--- config.mk ---
export PLATFORM = asap7
export DESIGN_NAME = clock
export DESIGN_NICKNAME = d
export VERILOG_FILES = /design/src/rtl/clock_pkg.sv /design/src/rtl/clock_btn_edge.sv /design/src/rtl/clock.sv
export SDC_FILE = /design/constraint.sdc
export NUM_CORES = 1
export LEC_CHECK = 0
export BUFFER_PORTS_ARGS = -buffer_cell BUFx2_ASAP7_75t_R
export CORE_ASPECT_RATIO = 0.5
export CORE_MARGIN = 0.75
export CORE_UTILIZATION = 25
export CORNER = TC
export CTS_CLUSTER_DIAMETER = 10
export CTS_CLUSTER_SIZE = 16
export DETAILED_ROUTE_END_ITERATION = 8
export PLACE_DENSITY = 0.56
export SYNTH_ARGS = -nofsm -noshare
export SYNTH_HDL_FRONTEND = slang
export SYNTH_HIERARCHICAL = 1
export SYNTH_MINIMUM_KEEP_SIZE = 0
export SYNTH_SLANG_ARGS = --single-unit
--- constraint.sdc ---
# times in ps, capacitances in fF
create_clock -name clk -period 310 [get_ports clk]
set_input_delay 62 -clock clk [delete_from_list [all_inputs] [get_ports clk]]
set_output_delay 62 -clock clk [all_outputs]
set_load 0.5 [all_outputs]
--- src/rtl/clock_pkg.sv ---
// Shared widths, field limits and press bundle for the 12-hour time-of-day clock.
package clock_pkg;

    localparam int SEC_W = 6;
    localparam int MIN_W = 6;
    localparam int HR_W  = 5;

    localparam logic [SEC_W-1:0] SEC_MAX      = 6'd59;
    localparam logic [MIN_W-1:0] MIN_MAX      = 6'd59;
    localparam logic [HR_W-1:0]  HR_FIRST     = 5'd1;
    localparam logic [HR_W-1:0]  HR_LAST      = 5'd12;
    localparam logic [HR_W-1:0]  HR_AMPM_FLIP = 5'd11;

    localparam logic AM = 1'b0;
    localparam logic PM = 1'b1;

    // One-cycle press pulses from the three buttons.
    typedef struct packed {
        logic min;
        logic hr;
        logic ampm;
    } press_t;

    // Increment with wrap for the minute field.
    function automatic logic [MIN_W-1:0] min_next(input logic [MIN_W-1:0] value);
        return (value == MIN_MAX) ? '0 : value + 6'd1;
    endfunction

    // Increment with wrap for the 12-hour field (12 is followed by 1).
    function automatic logic [HR_W-1:0] hr_next(input logic [HR_W-1:0] value);
        return (value == HR_LAST) ? HR_FIRST : value + 5'd1;
    endfunction

endpackage

--- src/rtl/clock_btn_edge.sv ---
// Rising-edge detector for one debounced, synchronised push button.
module clock_btn_edge (
    input  logic clk,
    input  logic rst,
    input  logic btn,
    output logic press
);

    logic prev;

    // Remember last cycle's button level; cleared so a button already high after reset counts.
    always_ff @(posedge clk) begin
        if (rst) begin
            prev <= 1'b0;
        end else begin
            prev <= btn;
        end
    end

    // The press is consumed at the same edge by the time registers, so it stays combinational.
    assign press = btn & ~prev;

endmodule

--- src/rtl/clock.sv ---
// 12-hour time-of-day clock with prescaled seconds and set buttons for minutes, hours and AM/PM.
module clock
    import clock_pkg::*;
#(
    parameter int TICKS_PER_SEC = 1,
    parameter int CNT_W         = $clog2(TICKS_PER_SEC) + 1
) (
    input  logic             clk,
    input  logic             rst,
    input  logic             set_min,
    input  logic             set_hr,
    input  logic             set_AMPM,
    output logic [SEC_W-1:0] sec,
    output logic [MIN_W-1:0] min,
    output logic [HR_W-1:0]  hr,
    output logic             AMPM
);

    localparam logic [CNT_W-1:0] CNT_LAST = CNT_W'(TICKS_PER_SEC - 1);
    localparam logic [CNT_W-1:0] CNT_ONE  = CNT_W'(1);

    logic [CNT_W-1:0] cnt;
    logic             tick;
    press_t           press;
    logic             any_press;

    clock_btn_edge u_edge_min (
        .clk   (clk),
        .rst   (rst),
        .btn   (set_min),
        .press (press.min)
    );

    clock_btn_edge u_edge_hr (
        .clk   (clk),
        .rst   (rst),
        .btn   (set_hr),
        .press (press.hr)
    );

    clock_btn_edge u_edge_ampm (
        .clk   (clk),
        .rst   (rst),
        .btn   (set_AMPM),
        .press (press.ampm)
    );

    assign tick      = (cnt == CNT_LAST);
    assign any_press = press.min | press.hr | press.ampm;

    // Prescaler: free-running 0..TICKS_PER_SEC-1, unaffected by button presses.
    always_ff @(posedge clk) begin
        if (rst) begin
            cnt <= '0;
        end else if (tick) begin
            cnt <= '0;
        end else begin
            cnt <= cnt + CNT_ONE;
        end
    end

    // Time registers: button presses win over the tick, whose second is then simply lost.
    always_ff @(posedge clk) begin
        if (rst) begin
            sec  <= '0;
            min  <= '0;
            hr   <= HR_LAST;
            AMPM <= AM;
        end else if (any_press) begin
            if (press.min) begin
                min <= min_next(min);
            end
            if (press.hr) begin
                hr <= hr_next(hr);
            end
            if (press.ampm) begin
                AMPM <= (AMPM == AM) ? PM : AM;
            end
        end else if (tick) begin
            if (sec != SEC_MAX) begin
                sec <= sec + 6'd1;
            end else begin
                sec <= '0;
                if (min != MIN_MAX) begin
                    min <= min + 6'd1;
                end else begin
                    min <= '0;
                    hr  <= hr_next(hr);
                    // Crossing 11:59:59 into 12:00:00 is where the half-day changes.
                    if (hr == HR_AMPM_FLIP) begin
                        AMPM <= (AMPM == AM) ? PM : AM;
                    end
                end
            end
        end
    end

endmodule

==> run summary, run 1 <==
cell at the root of the clock tree = BUFx4
vias in the first global route = 1,119
max-slew headroom at the worst pin = 0.7436
number of stages on the worst hold path = 2
worst reg2reg path depth = 6
area of the mapped netlist = 16.62 µm²
post-CTS setup-driven buffer insertion count = 0
Die ar. = 94.68 µm²
cell type with the highest aggregate area in the netlist = DFFHQNx1
mean cell area of the mapped netlist = 0.1240 µm²
number of DRC markers in iteration 0 = 44
count of port buffers added during placement = 22
#FFs+latches synth = 22
Post-Syn Nets = 139
RSZ-0062 raised after global routing = no
cell row count = 21
residual overflow from global routing = 0
proportion of synthesized chip area in sequential cells = 0.3860
pin count of the biggest net entering global routing = 13
Worst Path Class, Setup = flop to flop
via count of the routed design = 1,196
overall routing resource usage = 0.03929
clock tree from TritonCTS = done
pin slew with the least headroom to its limit = 82.04 ps
maximum fanout count along the critical path = 4
type of element capturing the critical path = flop
area delta synth->final = 18.86%
cells taking the most area after synthesis = DFFHQNx1 (39%), NOR2x1 (6.3%), INVx1 (5.5%)
upper clock frequency limit = 3.884 GHz
Chip Width = 13.03 µm
number of H-tree levels = 1
number of hold buffers added after CTS = 0
DRC = 0
final setup TNS = 0 ps
run status = finished, final reports clean
core occupancy in the finished layout = 0.3029
detail-routed via count per cell = 5.950
arrival time at the worst endpoint = 299 ps
Static Leak = 17.30 nW
data required time at the worst endpoint = 351 ps
fraction of layout cells with a size suffix above 1 = 0.3585
die outline height = 7.266 µm
Pre-Repair DR Iteration Count = 4
wire length of the first global-routing pass = 474 µm
Resize count post-CTS = 0
reported max-cap violation count = 0
number of setup violations in the final report = 0
HPWL reported at the end of detailed placement = 231 µm
worst hold-check path type = input port to flop
IR Drop Worst-Case VDD = 0.002035 V
most frequent cells in the layout = DFFHQNx1 (22), BUFx2 (22), INVx1 (21)
initial cell density of the core = 0.2549
most instantiated flip-flop cell in the synthesis netlist = DFFHQNx1
count of pins over their slew limit = 0
Synth Instances = 134
later-pin clock latency in the skew report = 53 ps
Clock Sinks = 22
fraction of post-synthesis cell area in the top cell type by area = 0.3860
final worst-path cycle share = 0.8305
fraction of registers with async set/reset = 0
CTS clk-pin slew, worst paths = 25 ps
DRT Wirelength = 293 µm
Std-Cell Core Area = 65.22 µm²
Nets = 165
# fillers = 331
antenna fix cells = 0
routability-driven placement congestion ratio = 0.5218
final period demand of the worst path = 257.4 ps
number of routed nets with antenna violations = 0
Synth Warn # = 35
critical path launch point type = flop
worst clock skew on the final layout = 2.591 ps
power density cells = 8572 nW/µm²
number of CTS-inserted buffers = 3
maximum root-to-sink buffer count = 2
average routed wire per standard cell = 1.458 µm
number of distinct library cell variants in the gate-level netlist after synthesis = 28
number of top-level design ports = 23
final hold violations = 0
synthesized netlist by cell type (all sizes together) (3+ instances only):
cell	count
BUF	3
XNOR2	5
AND5	3
INV	24
AND4	6
AND2	12
OR3	6
DFFHQN	22
NAND2	3
AND3	8
NOR2	12
OR2	4
AO21	10
cell type report:
class / count / area, µm² / area share
clock buffer: 4 / 0.4228 / 0.02140
inverter: 24 / 1.094 / 0.05535
multi-input combinational: 84 / 8.777 / 0.4443
sequential: 22 / 6.415 / 0.3247
tap: 42 / 1.225 / 0.06199
tie: 1 / 0.04374 / 0.002214
timing repair buffer: 24 / 1.779 / 0.09004
critical path: stages, from the launching register on:
cell and delay, ps:
DFFHQNx1 55, AND2x4 26, OR3x1 35, OR3x1 39, OR2x2 28, OR5x1 49, AOI21x1 13
kinds of logic after synthesis:
group / share of synthesized area
simple gates: 0.3465
compound gates: 0.1333
other cells: 0.002632
xor+xnor: 0.04825
flops: 0.3860
buf+inv: 0.08333
path summary, 6_finish.rpt:
kind,start,end,slack [ps]
max,u_edge_hr/prev$_SDFF_PP0_,sec[5]$_SDFFE_PP0P_,53
min reg2reg,sec[5]$_SDFFE_PP0P_,sec[5]$_SDFFE_PP0P_,67
max reg2reg,u_edge_hr/prev$_SDFF_PP0_,sec[5]$_SDFFE_PP0P_,53
min,set_hr,u_edge_hr/prev$_SDFF_PP0_,27
power breakdown:
group / leakage [nW] / internal (mW) / switching [mW]
logic: 11.9 / 0.0143 / 0.0120
registers: 4.89 / 0.0883 / 0.00407
clock network: 0.495 / 0.0235 / 0.0271
total: 17.3 / 0.126 / 0.0432
through the flow:
| stage | area (µm²) | hold WS (ps) | instances | total power [mW] | setup WS [ps] |
|---|---|---|---|---|---|
| CTS | 19.76 | 27.42 | 201 | 0.1705 | 52.28 |
| global placement | 19.33 | 66.61 | 197 | 0.1222 | 23.68 |
| floorplan | 16.62 | 64.29 | 134 | 0.1159 | 37.62 |
| global route | 19.76 | 25.84 | 201 | 0.1744 | 44.89 |
| finish | 19.76 | 27.34 | 201 | 0.1694 | 52.56 |
| detailed placement | 19.33 | 67.64 | 197 | 0.1223 | 20.57 |
layer usage:
layer,global-route usage,routed length (µm),vias up
M4,0.01159,15,22
M7,0,0,-
M6,0,0,0
M2,0.08265,125,623
M3,0.08191,135,57
M5,0.01593,17,0
M1,-,-,494
state kept, by name (all words and copies together) (netlist names):
register	cells
hr	5
AMPM	1
min	6
u_edge_hr/prev	1
u_edge_ampm/prev	1
cnt	1
sec	6
u_edge_min/prev	1
No activity file was read; power rests on OpenSTA's default activity.
==> run 2, diff against run 1 <==
PLACE_DENSITY = 0.57   (was 0.56)
clock period = 210 ps   (was 310 ps; I/O delays follow)
==> run 2 against run 1 <==
  * The flow now finishes with violations (setup timing)
  * Critical endpoint is now AMPM$_SDFFE_PP0P_
  * Die area unchanged
  * Global-route usage is 0.60 points higher
  * Combinational power is 130% higher
  * Utilization rose by 8.1 points
  * Largest cell class unchanged
==> run summary, run 2 (synthesized netlist as in run 1, its figures left out) <==
run status = finished, violations left
failing checks = setup timing
number of top-level design ports = 23 (unchanged)
number of CTS-inserted buffers = 3 (unchanged)
routability-driven placement congestion ratio = 0.5186 (-0.61%)
Sequential Area = 6.415 µm² (unchanged)
clock tree from TritonCTS = done
Chip Width = 13.03 µm (unchanged)
Die ar. = 94.68 µm² (unchanged)
area delta synth->final = 50.70%
number of hold buffers added after CTS = 0 (unchanged)
count of pins over their slew limit = 0 (unchanged)
number of setup violations in the final report = 17 (+17)
placement-stage cell area = 22.39 µm² (+16%)
DRC = 0 (unchanged)
antenna fix cells = 0 (unchanged)
final setup TNS = -283.9 ps (-283.9 ps)
cell row count = 21 (unchanged)
Nets = 218 (+32%)
upper clock frequency limit = 4.201 GHz (+8.1%)
max-slew headroom at the worst pin = 0.7912 (+0.04757)
average routed wire per standard cell = 1.291 µm (-11%)
pin slew with the least headroom to its limit = 66.82 ps (-15.22 ps)
cell at the root of the clock tree = BUFx4
RSZ-0062 raised after global routing = yes
pin count of the biggest net entering global routing = 13 (unchanged)
Clock Sinks = 22 (unchanged)
final hold violations = 0 (unchanged)
vias in the first global route = 1,325 (+18%)
later-pin clock latency in the skew report = 54 ps (about the same)
initial cell density of the core = 0.2549 (unchanged)
fraction of power spent switching nets = 0.2521 (-0.003133)
die outline height = 7.266 µm (unchanged)
Logic pwr share = 0.225 (+0.070)
final std cells w/o fill = 254 (+26%)
global routing usage on M2 = 0.1009 (+0.01824)
most congested layer reported by global routing = M2
sequential group share of total power = 0.498 (-0.048)
worst clock skew on the final layout = 2.957 ps (+0.3659 ps)
startpoint of the most critical register-to-register path = u_edge_ampm/prev$_SDFF_PP0_
# fillers = 336 (+1.5%)
worst slack on hold paths = 22.70 ps (-4.638 ps)
core occupancy in the finished layout = 0.3841 (+0.08115)
internal power component = 0.2010 mW (+59%)
overall routing resource usage = 0.04530 (+0.006008)
GR Util M3 = 0.09362 (+0.01170)
Worst Path Class, Setup = flop to flop
Std-Cell Core Area = 65.22 µm² (unchanged)
type of element capturing the critical path = flop
maximum root-to-sink buffer count = 2 (unchanged)
final period demand of the worst path = 238.1 ps (-19.38 ps)
data required time at the worst endpoint = 253 ps (-98 ps)
Static Leak = 27.66 nW (+60%)
number of H-tree levels = 1 (unchanged)
power density cells = 10,730 nW/µm² (+25%)
residual overflow from global routing = 0 (unchanged)
wire length of the first global-routing pass = 549 µm (+16%)
setup slack of the critical path after layout = -28.06 ps (-80.62 ps)
reported max-cap violation count = 0 (unchanged)
HPWL reported at the end of detailed placement = 256.3 µm (+11%)
Pre-Repair DR Iteration Count = 2 (-2)
number of DRC markers in iteration 0 = 1 (-98%)
sw power = 0.06776 mW (+57%)
DRT Wirelength = 328 µm (+12%)
final design instance area without fill = 25.05 µm² (+27%)
count of port buffers added during placement = 22 (unchanged)
IR Drop Worst-Case VDD = 0.003803 V (+87%)
start point of the critical path = u_edge_ampm/prev$_SDFF_PP0_
worst hold-check path type = input port to flop
maximum fanout count along the critical path = 3 (-1)
clock power share = 0.277 (-0.022)
DP Cell Count = 230 (+17%)
fraction of layout cells with a size suffix above 1 = 0.5849 (+0.2264)
arrival time at the worst endpoint = 281 ps (-18 ps)
via count of the routed design = 1,393 (+16%)
detail-routed via count per cell = 5.484 (-7.8%)
worst-case setup slack after placement = -47.83 ps (-68.40 ps)
final worst-path cycle share = 1.134 (+0.3032)
Design Power = 0.2688 mW (+59%)
number of routed nets with antenna violations = 0 (unchanged)
M4 track utilization from global routing = 0.01073 (-0.0008587)
largest registers ranked by flip-flop count = min x6, sec x6, hr x5
commonest non-fill, non-tap cell in the layout = BUFx3
most frequent cells in the layout = BUFx3 (60), DFFHQNx1 (22), BUFx2 (15)
critical path launch point type = flop
area of combinational cells with multiple inputs = 9.025 µm² (+2.8%)
worst min-delay path startpoint = set_min
CTS clk-pin slew, worst paths = 26 ps (about the same)
## run 2: changes by cell type in the layout (fill, tap and decap cells not counted)
cell | previous run | this run
BUFx3 | 2 | 60
AND5x1 | 3 | 2
AO21x2 | 0 | 1
INVx3 | 0 | 2
BUFx2 | 22 | 15
BUFx6f | 0 | 2
INVx1 | 21 | 10
AND5x2 | 0 | 1
NOR2x2 | 0 | 1
NOR2x1 | 12 | 11
AO21x1 | 10 | 9
INVx2 | 3 | 12
## run 2: path summary, 6_finish.rpt
| kind | endpoint | slack (ps) | cells past startpoint |
|---|---|---|---|
| min reg2reg | sec[5]$_SDFFE_PP0P_ | 72 | 2 |
| max | AMPM$_SDFFE_PP0P_ | -28 | 7 |
| min | u_edge_min/prev$_SDFF_PP0_ | 23 | 3 |
| max reg2reg | AMPM$_SDFFE_PP0P_ | -28 | 7 |
## run 2: metal layers
metal | routed length [µm] | up-vias
M7 | 0 | -
M6 | 0 | 0
M5 | 13 | 0
M4 | 16 | 22
M3 | 157 | 51
M2 | 140 | 720
M1 | - | 600
## run 2: worst max-delay path, stage by stage (launching register included)
cell      delay [ps]
DFFHQNx1          54
AND2x4            24
NOR3x1            18
BUFx3             21
AND4x2            34
AO21x1            23
AND4x1            33
OR2x2             20
## run 2: final cells by class
| class | instances | share of cell area |
|---|---|---|
| inverters | 24 | 0.05122 |
| tie cells | 1 | 0.001746 |
| multi-input cells | 84 | 0.3603 |
| clock buffers | 4 | 0.01688 |
| repair buffers | 77 | 0.2648 |
| flip-flops and latches | 22 | 0.2561 |
| well taps | 42 | 0.04889 |
## run 2: power by group through the flow
stage	combinational, mW	clock [mW]	sequential (mW)
after floorplan	0.0304	0	0.141
after global placement	0.0512	0	0.139
after detailed placement	0.0514	0	0.139
after CTS	0.0556	0.0760	0.134
after global routing	0.0639	0.0797	0.134
final	0.0605	0.0745	0.134
## run 2: repair_timing
action / 4_1_cts / 5_1_grt
endpoints found under the setup margin: 25 / 32
endpoints found under the hold margin: 0 / 0
pin swaps: 18 / 5
gates resized for setup: 11 / 14
setup buffers: 9 / 11
==> run 3, diff against run 2 <==
MAX_ROUTING_LAYER = M5   (was not set)
==> run 3 against run 2 <==
  * The run still ends with setup timing unresolved
  * Clock power is 14% lower
  * Power is 4.2% lower
  * Via count is 1.1% lower
  * Utilization is 0.13 points higher
  * Sequential power is essentially flat
  * Combinational power is 2% lower
  * First-iteration DRC count increased to 8.0 times the previous value
  * Clock-buffer cell count shrank 1
  * Cell area increased by 0.35%
  * Register-to-register slack better by 3 ps
  * Largest cell class unchanged
==> run summary, run 3 (synthesized netlist as in run 1, its figures left out) <==
wire length of the first global-routing pass = 552 µm (+0.55%)
buffer and inverter count on the worst path = 1 (unchanged)
critical path launch point type = flop
data required time at the worst endpoint = 253 ps (about the same)
upper clock frequency limit = 4.251 GHz (+1.2%)
Clock Sinks = 22 (unchanged)
final worst-path cycle share = 1.120 (-0.01340)
sequential group share of total power = 0.521 (+0.023)
Die ar. = 94.68 µm² (unchanged)
reported max-cap violation count = 0 (unchanged)
pin slew with the least headroom to its limit = 62.07 ps (-4.751 ps)
clock tree from TritonCTS = done
power density cells = 10,250 nW/µm² (-4.5%)
worst hold-check path type = input port to flop
type of element capturing the critical path = flop
maximum fanout count along the critical path = 3 (unchanged)
largest registers ranked by flip-flop count = min x6, sec x6, hr x5
area delta synth->final = 51.23%
number of CTS-inserted buffers = 3 (unchanged)
placement-stage cell area = 22.39 µm² (unchanged)
HPWL reported at the end of detailed placement = 254.3 µm (-0.78%)
worst min-delay path startpoint = set_min
Pre-Repair DR Iteration Count = 2 (unchanged)
DRC = 0 (unchanged)
Chip Width = 13.03 µm (unchanged)
startpoint of the most critical register-to-register path = u_edge_ampm/prev$_SDFF_PP0_
fraction of power spent switching nets = 0.2562 (+0.004049)
cell row count = 21 (unchanged)
setup slack of the critical path after layout = -25.24 ps (+2.815 ps)
CTS clk-pin slew, worst paths = 23 ps (-3 ps)
average routed wire per standard cell = 1.336 µm (+3.5%)
endpoint of the lowest-slack register-to-register path = AMPM$_SDFFE_PP0P_
DRT Wirelength = 334 µm (+1.8%)
commonest non-fill, non-tap cell in the layout = BUFx3
number of stages on the worst hold path = 3 (unchanged)
failing checks = setup timing
number of setup violations in the final report = 15 (-2)
cell at the root of the clock tree = BUFx4
worst slack on hold paths = 25.44 ps (+2.746 ps)
final design instance area without fill = 25.14 µm² (+0.35%)
RSZ-0062 raised after global routing = yes
CP delay by family, top = simple AND/OR/NAND/NOR gates
number of DRC markers in iteration 0 = 8 (+7)
Nets = 215 (-1.4%)
final period demand of the worst path = 235.2 ps (-2.815 ps)
clock power share = 0.248 (-0.029)
die outline height = 7.266 µm (unchanged)
Logic pwr share = 0.231 (+0.006)
register-to-register setup slack = -25 ps (+3 ps)
critical-path cell list = AND2x4, NOR3x1, BUFx3, AND4x2, AO21x1, AND4x1, OR2x2
residual overflow from global routing = 0 (unchanged)
worst clock skew on the final layout = 2.709 ps (-0.2479 ps)
number of routed nets with antenna violations = 0 (unchanged)
Static Leak = 27.44 nW (-0.81%)
internal power component = 0.1916 mW (-4.7%)
pin count of the biggest net entering global routing = 12 (-1)
detail-routed via count per cell = 5.512 (+0.51%)
later-pin clock latency in the skew report = 53 ps (about the same)
vias in the first global route = 1,320 (-0.38%)
maximum root-to-sink buffer count = 2 (unchanged)
run status = finished, violations left
fraction of layout cells with a size suffix above 1 = 0.5913 (+0.006440)
initial cell density of the core = 0.2549 (unchanged)
number of H-tree levels = 1 (unchanged)
count of port buffers added during placement = 22 (unchanged)
final hold violations = 0 (unchanged)
arrival time at the worst endpoint = 278 ps (-3 ps)
slowest CP cell = DFFHQNx1
max-slew headroom at the worst pin = 0.8060 (+0.01485)
antenna fix cells = 0 (unchanged)
sw power = 0.06598 mW (-2.6%)
number of top-level design ports = 23 (unchanged)
Design Power = 0.2576 mW (-4.2%)
worst reg2reg path depth = 7 (unchanged)
routability-driven placement congestion ratio = 0.5751 (+11%)
most frequent cells in the layout = BUFx3 (56), DFFHQNx1 (22), BUFx2 (15)
Std-Cell Core Area = 65.22 µm² (unchanged)
hold worst-path end = u_edge_min/prev$_SDFF_PP0_
via count of the routed design = 1,378 (-1.1%)
Worst Path Class, Setup = flop to flop
overall routing resource usage = 0.06047 (+0.01517)
count of pins over their slew limit = 0 (unchanged)
IR Drop Worst-Case VDD = 0.003596 V (-5.4%)
CP max stage delay = 53 ps (about the same)
## run 3: layout make-up
class | instances | area [µm²]
repair buffers | 74 | 6.430
inverters | 24 | 1.283
tie cells | 1 | 0.04374
multi-input cells | 84 | 9.433
flip-flops and latches | 22 | 6.415
fillers | 328 | 40.08
well taps | 42 | 1.225
clock buffers | 3 | 0.3062
## run 3: timing repair
| item | in CTS | in global routing |
|---|---|---|
| hold buffers | 0 | 0 |
| gates resized for setup | 9 | 18 |
| pin swaps | 19 | 8 |
| setup endpoints to repair | 24 | 30 |
| setup buffers | 10 | 8 |
## run 3: per-layer routing
| layer | global-route usage | up-vias | routed length [µm] |
|---|---|---|---|
| M1 | - | 593 | - |
| M2 | 0.1024 | 704 | 141 |
| M3 | 0.09326 | 59 | 163 |
| M4 | 0.01374 | 22 | 14 |
| M5 | 0.01641 | 0 | 16 |
| M6 | - | 0 | 0 |
| M7 | - | - | 0 |
## run 3: power by group through the flow
| stage | sequential [mW] | combinational [mW] | clock (mW) |
|---|---|---|---|
| 3_5_place_dp | 0.139 | 0.0513 | 0 |
| 3_3_place_gp | 0.139 | 0.0512 | 0 |
| 2_1_floorplan | 0.141 | 0.0304 | 0 |
| 6_report | 0.134 | 0.0595 | 0.0639 |
| 5_1_grt | 0.135 | 0.0629 | 0.0685 |
| 4_1_cts | 0.134 | 0.0561 | 0.0650 |
## run 3: worst max-delay path by stage
| stage | from | end | cells past startpoint |
|---|---|---|---|
| global route | u_edge_min/prev$_SDFF_PP0_ | sec[4]$_SDFFE_PP0P_ | 6 |
| global placement | set_min | sec[5]$_SDFFE_PP0P_ | 7 |
| CTS | u_edge_min/prev$_SDFF_PP0_ | sec[4]$_SDFFE_PP0P_ | 6 |
| finish | u_edge_ampm/prev$_SDFF_PP0_ | AMPM$_SDFFE_PP0P_ | 7 |
| detailed placement | set_min | sec[5]$_SDFFE_PP0P_ | 7 |
| floorplan | u_edge_min/prev$_SDFF_PP0_ | sec[5]$_SDFFE_PP0P_ | 7 |
## run 3: worst min-delay path: cells and delay by family
kind,cells,cell delay [ps]
and+or+nand+nor,1,17
buffers and inverters,2,34
## run 3: stage by stage
stage                       util  instances  TNS [ps]  setup slack, ps
after floorplan                -        134    -382.3           -51.41
after global placement    0.3434        230    -511.4           -43.99
after detailed placement  0.3434        230    -517.2           -47.74
after CTS                 0.3664        243    -272.9           -27.58
after global routing      0.3854        250    -361.5           -33.19
final                     0.3854        250    -222.9           -25.24
